### src/rtl/mc6502_interrupt_sequencer.sv
// mc6502_interrupt_sequencer
//
// Runs the 6502 interrupt / reset entry sequence on behalf of the core:
// pushes PCH, PCL and PSR onto the stack page, then fetches the two vector
// bytes and hands them to the register file. The sequencer also holds the
// NMI falling-edge detector and the pending-NMI latch.
//
// Sequence shapes (one cen cycle per state):
//   IRQ / BRK / NMI : PUSH_PCH -> PUSH_PCL -> PUSH_PSR -> VEC_LO -> VEC_HI
//   reset           : VEC_LO -> VEC_HI (no stack traffic)
//
// Bus handshake: this block is the bus master for the duration of a
// sequence. mem_read / mem_write are asserted for exactly the states that
// own the bus and are never both high. They are meaningful only in cycles
// where cen=1; downstream logic qualifies every strobe with cen, and
// mem_rdata must be valid in the same cen cycle as mem_read.
//
// dbg_state_o and dbg_nmi_pending_o expose the FSM state and the pending
// NMI latch so checkers can observe them directly.

module mc6502_interrupt_sequencer #(
    parameter logic [7:0] STACK_PAGE = 8'h01
) (
    input  logic        clk,
    input  logic        rst_x,
    input  logic        cen,
    input  logic        i_irq_x,
    input  logic        i_nmi_x,
    input  logic        sync,
    input  logic        brk,
    input  logic        rf_i,
    input  logic [7:0]  rf_s,
    input  logic [15:0] rf_pc,
    input  logic [7:0]  rf_psr,
    input  logic [7:0]  mem_rdata,
    output logic [15:0] mem_addr,
    output logic        mem_read,
    output logic        mem_write,
    output logic [7:0]  mem_wdata,
    output logic        busy,
    output logic        rf_set_i,
    output logic        rf_s_dec,
    output logic        rf_pcl_we,
    output logic        rf_pch_we,
    output logic [7:0]  rf_data,
    output logic [2:0]  dbg_state_o,
    output logic        dbg_nmi_pending_o
);

    // FSM state encoding
    localparam logic [2:0] ST_IDLE     = 3'd0;
    localparam logic [2:0] ST_PUSH_PCH = 3'd1;
    localparam logic [2:0] ST_PUSH_PCL = 3'd2;
    localparam logic [2:0] ST_PUSH_PSR = 3'd3;
    localparam logic [2:0] ST_VEC_LO   = 3'd4;
    localparam logic [2:0] ST_VEC_HI   = 3'd5;

    // Vector selection encoding
    localparam logic [1:0] VEC_NMI = 2'd0;
    localparam logic [1:0] VEC_RES = 2'd1;
    localparam logic [1:0] VEC_IRQ = 2'd2;

    // Low bytes of the vector table entries (high byte is always FF)
    localparam logic [7:0] VEC_NMI_LO = 8'hFA;
    localparam logic [7:0] VEC_RES_LO = 8'hFC;
    localparam logic [7:0] VEC_IRQ_LO = 8'hFE;

    logic [2:0] state_q, state_d;
    logic [1:0] vector_q, vector_d;
    logic       b_flag_q, b_flag_d;
    logic       nmi_pending_q, nmi_pending_d;
    logic       nmi_prev_q, nmi_prev_d;

    logic       nmi_edge;
    logic       nmi_clear;
    logic       start_req;
    logic [15:0] vec_addr;
    logic [7:0]  psr_push;

    // A falling edge is seen when the previous sample was high and the
    // current one is low; only evaluated on cen cycles via the register load.
    assign nmi_edge  = nmi_prev_q & ~i_nmi_x;

    // Acceptance condition at an instruction boundary. IRQ is a level and is
    // not latched; BRK is unconditional and ignores the I flag.
    assign start_req = nmi_pending_q | brk | (~i_irq_x & ~rf_i);

    // Next-state logic for the FSM, vector select, B flag and NMI latch
    always_comb begin
        state_d    = state_q;
        vector_d   = vector_q;
        b_flag_d   = b_flag_q;
        nmi_prev_d = i_nmi_x;
        nmi_clear  = 1'b0;

        case (state_q)
            ST_IDLE: begin
                if (sync && start_req) begin
                    state_d  = ST_PUSH_PCH;
                    b_flag_d = brk;
                    vector_d = nmi_pending_q ? VEC_NMI : VEC_IRQ;
                end
            end
            ST_PUSH_PCH: begin
                state_d = ST_PUSH_PCL;
            end
            ST_PUSH_PCL: begin
                state_d = ST_PUSH_PSR;
            end
            ST_PUSH_PSR: begin
                state_d = ST_VEC_LO;
                // An NMI that arrived during the pushes hijacks the vector
                // fetch; the pushed B flag keeps its original meaning.
                if (nmi_pending_q) begin
                    vector_d = VEC_NMI;
                end
                // Leaving PUSH_PSR towards the NMI vector consumes the latch.
                nmi_clear = nmi_pending_q | (vector_q == VEC_NMI);
            end
            ST_VEC_LO: begin
                state_d = ST_VEC_HI;
            end
            ST_VEC_HI: begin
                state_d = ST_IDLE;
            end
            default: begin
                state_d = ST_IDLE;
            end
        endcase

        // A fresh edge wins over the clear so that it is not lost.
        if (nmi_edge) begin
            nmi_pending_d = 1'b1;
        end else if (nmi_clear) begin
            nmi_pending_d = 1'b0;
        end else begin
            nmi_pending_d = nmi_pending_q;
        end
    end

    // State registers: reset overrides cen and any sequence in progress
    always_ff @(posedge clk) begin
        if (!rst_x) begin
            state_q       <= ST_VEC_LO;
            vector_q      <= VEC_RES;
            b_flag_q      <= 1'b0;
            nmi_pending_q <= 1'b0;
            nmi_prev_q    <= 1'b1;
        end else if (cen) begin
            state_q       <= state_d;
            vector_q      <= vector_d;
            b_flag_q      <= b_flag_d;
            nmi_pending_q <= nmi_pending_d;
            nmi_prev_q    <= nmi_prev_d;
        end
    end

    // Vector address for the low byte; the high byte is at +1
    always_comb begin
        vec_addr = {8'hFF, VEC_IRQ_LO};
        case (vector_q)
            VEC_NMI: vec_addr = {8'hFF, VEC_NMI_LO};
            VEC_RES: vec_addr = {8'hFF, VEC_RES_LO};
            default: vec_addr = {8'hFF, VEC_IRQ_LO};
        endcase
    end

    // PSR image written to the stack: bit 5 forced high, bit 4 is the B flag
    always_comb begin
        psr_push    = rf_psr;
        psr_push[5] = 1'b1;
        psr_push[4] = b_flag_q;
    end

    // Output decode, purely from the current state and held registers
    always_comb begin
        mem_addr  = 16'h0000;
        mem_read  = 1'b0;
        mem_write = 1'b0;
        mem_wdata = 8'h00;
        rf_set_i  = 1'b0;
        rf_s_dec  = 1'b0;
        rf_pcl_we = 1'b0;
        rf_pch_we = 1'b0;

        case (state_q)
            ST_PUSH_PCH: begin
                mem_write = 1'b1;
                mem_addr  = {STACK_PAGE, rf_s};
                mem_wdata = rf_pc[15:8];
                rf_s_dec  = 1'b1;
            end
            ST_PUSH_PCL: begin
                mem_write = 1'b1;
                mem_addr  = {STACK_PAGE, rf_s};
                mem_wdata = rf_pc[7:0];
                rf_s_dec  = 1'b1;
            end
            ST_PUSH_PSR: begin
                mem_write = 1'b1;
                mem_addr  = {STACK_PAGE, rf_s};
                mem_wdata = psr_push;
                rf_s_dec  = 1'b1;
                rf_set_i  = 1'b1;
            end
            ST_VEC_LO: begin
                mem_read  = 1'b1;
                mem_addr  = vec_addr;
                rf_pcl_we = 1'b1;
                // Reset never passes through PUSH_PSR, so I is set here.
                rf_set_i  = (vector_q == VEC_RES);
            end
            ST_VEC_HI: begin
                mem_read  = 1'b1;
                mem_addr  = vec_addr | 16'h0001;
                rf_pch_we = 1'b1;
            end
            default: begin
            end
        endcase
    end

    assign busy              = (state_q != ST_IDLE);
    assign rf_data           = mem_rdata;
    assign dbg_state_o       = state_q;
    assign dbg_nmi_pending_o = nmi_pending_q;

endmodule

### config.mk
export PLATFORM = asap7
export DESIGN_NAME = mc6502_interrupt_sequencer
export DESIGN_NICKNAME = d
export VERILOG_FILES = /design/src/rtl/mc6502_interrupt_sequencer.sv
export SDC_FILE = /design/constraint.sdc
export NUM_CORES = 1
export LEC_CHECK = 0
export ABC_AREA = 1
export BUFFER_PORTS_ARGS = -buffer_cell BUFx2_ASAP7_75t_R
export CORE_ASPECT_RATIO = 1.1
export CORE_UTILIZATION = 44
export CORNER = BC
export DETAILED_ROUTE_END_ITERATION = 8
export PLACE_DENSITY = 0.88
export SYNTH_ARGS = -nofsm -noshare
export SYNTH_HDL_FRONTEND = slang
export SYNTH_SLANG_ARGS = --single-unit
### constraint.sdc
# times in ps, capacitances in fF
create_clock -name clk -period 290 [get_ports clk]
set_input_delay 0 -clock clk [delete_from_list [all_inputs] [get_ports clk]]
set_output_delay 0 -clock clk [all_outputs]
set_load 1 [all_outputs]
# ---- Yosys cells after proc, flatten, opt, wreduce, memory -nomap -nowiden
# Index checks and enable logic that the tools add are counted.
dict set report word_totals {
  reg_bits 8
  input_bits 48
  output_inout_bits 43
  elab_cells 50
}
dict set report op_classes {
  eq_ne 8
  n_mux 17
  n_bitwise 8
  n_reduce_logical 12
}
# operator n
set ops {}
lappend ops {{$pmux W16 S3} 1}
lappend ops {{$pmux W8 S3} 1}
lappend ops {{$pmux W3 S5} 1}
lappend ops {{$mux W1} 7}
lappend ops {{$eq A3 B2 Y1 const B} 2}
lappend ops {{$eq A3 B3 Y1 const B} 2}
lappend ops {{$mux W2} 3}
lappend ops {{$pmux W3 S2} 1}
lappend ops {{$ne A2 B2 Y1 const B} 2}
lappend ops {{$pmux W2 S2} 1}
lappend ops {{$reduce_and A2 Y1} 2}
lappend ops {{$reduce_and A4 Y1} 1}
lappend ops {{$reduce_bool A2 Y1} 2}
lappend ops {{$eq A3 B1 Y1 const B} 1}
lappend ops {{$logic_not A3 Y1} 1}
lappend ops {{$mux W3} 1}
lappend ops {{$not A1 Y1} 3}
lappend ops {{$or A1 B1 Y1} 3}
lappend ops {{$reduce_and A3 Y1} 1}
lappend ops {{$reduce_bool A3 Y1} 1}
lappend ops {{$reduce_or A3 Y1} 1}
lappend ops {{$and A1 B1 Y1} 2}
lappend ops {{$eq A2 B1 Y1 const B} 1}
lappend ops {{$logic_not A2 Y1} 1}
lappend ops {{other kinds (3)} 3}

# ---- Depth between registers and ports, before layout
dict set report logic_depth {
  depth_word 6
  mapped_depth 6
  ltp_nobuf 6
}

# ---- Least setup slack after synthesis
# No wires, ideal clock.
dict set report synth_timing {
  kind {register -> register}
  startpoint {reg state_q[0], in the netlist dbg_state_o[0]}
  endpoint {reg nmi_pending_q, in the netlist dbg_nmi_pending_o}
  setup_ps 15.0
  arrival_time_ps 128.6
  path_slack_ps 146.4
  path_stages_with_launch 7
  path_buffers 2
  period_less_slack_ps 143.6
  path_cell_list {DFFHQNx1 > BUFx12f > NOR2x2 > NAND2x2 > BUFx6f > OA21x2 > OA21x2}
}
dict set report synth_via {
  elab_chain_len 4
}
# element line
set synth_lines {}
lappend synth_lines {{start: declaration} 68} ;# logic [2:0] state_q, state_d;
lappend synth_lines {{start signal: assignment} 150} ;# state_q <= state_d;
lappend synth_lines {{$eq A3 B2 Y1} 96} ;# case (state_q)
lappend synth_lines {{$mux W1} 96}
lappend synth_lines {{$reduce_bool A2 Y1 (no source line)} --}
lappend synth_lines {{$reduce_and A2 Y1 (no source line)} --}
lappend synth_lines {{end signal: assignment} 153} ;# nmi_pending_q <= nmi_pending_d;
lappend synth_lines {{end: declaration} 71} ;# logic nmi_pending_q, nmi_pending_d;
# Every way passes these cells.
# A chain may end at the register's enable or synchronous reset.

# ---- Worst setup path in the final report
dict set report layout_timing {
  startpoint {reg state_q[2], in the netlist dbg_state_o[2]}
  endpoint {out mem_wdata[5]}
}
dict set report layout_via {
  elab_chain_len 2
  word_cells_on_any_way 4
  classes_between {eq/ne: 3; mux: 1}
}
# element line
set layout_lines {}
lappend layout_lines {{$eq A3 B2 Y1 / $eq A3 B1 Y1 (equally long branches)} 186} ;# case (state_q)
lappend layout_lines {{$pmux W8 S3 *} 186}
lappend layout_lines {{end: declaration} 39} ;# output logic [7:0] mem_wdata,
# Mark *: on every way between the ends. The rest lies on a longest branch, timed or not.

==> results.cfg <==
[final_layout]
n_antenna_cell = 0
final_core_util = 0.630
area_growth_pct = 37.8
final_nets = 232
drive_gt1_frac = 0.588

[clocking]
root_buffer = BUFx2
cts_num_sinks = 8
clock_latency_ps = 28
cts.repair.resized = 0
cts_tree = built
cts_max_level = 1
clockBufferDepth = 2
cts_buffers = 3
clk_pin_slew_ps = 12

[global_route]
grt_max_degree = 17
grt_overflow_total = 0
track_usage = 0.0726
first_global_vias = 1288
grt_pass1_wl_um = 538

[min_path]
worstHoldPathType = primary input to output port

[routing]
first_iter_violations = 7
routed_wl_um = 347
drt_first_pass_iters = 3
ant_nets = 0
wl_per_cell_um = 1.55
via_count = 1254
viasPerCell = 5.60
drc = 0

[setup_path]
max_stage_delay_ps = 78
cp-end-kind = output port
crit_chain = INVx2, NOR3x1, AO221x2, BUFx2
cp_max_fo = 12
cp-start-kind = flop
crit_path_top_delay_cell = DFFHQNx1
cp.arrival_ps = 212
cp.required_ps = 290
critPathKind = flop to output port

[synthesis]
synth.avg_cell_area_um2 = 0.112
async_reset_ff_frac = 0
yosysWarnings = 1
netlist_top_cells_count = BUFx2, INVx1, AO21x1
synthesis.nets = 170
synth_top_area_frac = 0.170
synthFlopType = DFFHQNx1
synth_area_leaders = DFFHQNx1, AO221x2, BUFx2
yosys.area.top_type = DFFHQNx1
synth-simple-area-share = 0.304
ys_ff_latch = 8
synth.most_common_cell = BUFx2
syn_area_um2 = 13.7
synth_comb_area_leader = compound AO/OA/AOI/OAI gates
synthAdderAreaFrac = 0
synth-compound-area-share = 0.327
synth.yosys.seq_area_share = 0.170
synthDistinctLibCells = 25
synthXorXnorAreaFrac = 0
syn_inst = 122

[placement]
gp_congestion = 0.476
dpl.hpwl_um = 305
port_buffers = 72
dp_slack_ps = 103

[run]
maxCapViolCount = 0

[floorplan]
die_y_um = 7.86
ios = 91
coreArea_um2 = 30.0
core.rowCount = 21
dieArea_um2 = 57.5
start_util = 0.457
die_w_um = 7.32

[timing]
tns_ps = 0
layout_min_cycle_time_ps = 212
skew_ps = 1.90
setup_ws_ps = 77.7
maxSlewViolCount = 0
slew-limit-headroom = 0.668
max_freq_mhz = 4710
hold_viol = 0
fin_crit_sh = 0.732
tightest_slew_ps = 106
rsz0062_at_grt = false
whs_ps = 0.0207
setup_violations = 0

[outcome]
outcome = complete, no violations

[power_and_ir_drop]
ir_drop_mv = 3.99
power_uw = 168
p_leak_nw = 11.3
p_per_area_nw_per_um2 = 8890
through the flow:
stage               std cells  area [um2]
finish                    224        18.9
global route              224        18.9
CTS                       224        18.9
detailed placement        216        18.3
global placement          216        18.3
floorplan                 122        13.7
registers in the layout (all words and copies together), names as in the netlist:
name               cells
vector_q               2
dbg_nmi_pending_o      1
b_flag_q               1
nmi_prev_q             1
dbg_state_o            3
layout by cell type, fill, tap and decap left out:
cell       n
AND2x2     2
AO32x1     2
NOR2x1    12
INVx2      3
BUFx2     80
DFFHQNx1   8
NOR2x2     5
OA21x2     2
AND3x1     2
NAND3x2    1
AO221x2    8
AO21x1    13
INVx3      1
NAND2x1    7
NOR3x1     1
OAI21x1    7
INVx1     14
AND3x4     1
NAND2x2    3
OR2x2      1
AOI21x1    7
NAND3x1    1
OR3x1      1
where the power goes:
group	total [mW]	leakage (nW)	internal (mW)	switching, mW
logic	0.0852	9.94	0.0454	0.0398
registers	0.0547	1.21	0.0458	0.00892
clock network	0.0283	0.130	0.0139	0.0145
total	0.168	11.3	0.105	0.0632
routing by layer:
layer | wire length, um | track usage | vias to the layer above | part of all wire
M7 | 0 | 0 | - | 0
M6 | 0 | 0 | 0 | 0
M5 | 39 | 0.0377 | 0 | 0.11
M4 | 57 | 0.0474 | 54 | 0.16
M3 | 159 | 0.149 | 93 | 0.46
M2 | 91 | 0.123 | 594 | 0.26
M1 | - | - | 513 | -
cell families after synthesis:
| logic type | after synthesis |
|---|---|
| DFF | 8 |
| and+or+nand+nor | 37 |
| AOI/OAI and AO/OA | 39 |
| buffers and inverters | 38 |
worst max-delay path, delay by kind of cell (launching register included):
| family | cells | cell delay, ps |
|---|---|---|
| flops | 1 | 78 |
| buf+inv | 2 | 50 |
| compound gates | 1 | 32 |
| simple gates | 1 | 23 |
timing repair:
action | in CTS | in global routing
hold buffers | 5 | 0
endpoints found under the setup margin | 0 | 0
setup buffers | 0 | 0
endpoints found under the hold margin | 6 | 0
path summary, 6_finish.rpt:
check                           cells past startpoint  slack, ps           end            from
worst max register to register                      5        106   vector_q[0]  dbg_state_o[2]
worst min-delay path                                0       0.02    rf_data[7]    mem_rdata[7]
worst min register to register                      2         48   vector_q[0]     vector_q[0]
worst max-delay path                                4         78  mem_wdata[5]  dbg_state_o[2]
area by class of cell:
class / instances / area (um2)
repair buffers: 77 / 5.61
multi-input cells: 76 / 8.66
flip-flops and latches: 8 / 2.33
well taps: 42 / 1.22
fillers: 156 / 11.1
inverters: 18 / 0.860
clock buffers: 3 / 0.219
No activity file was read; power rests on OpenSTA's default activity.
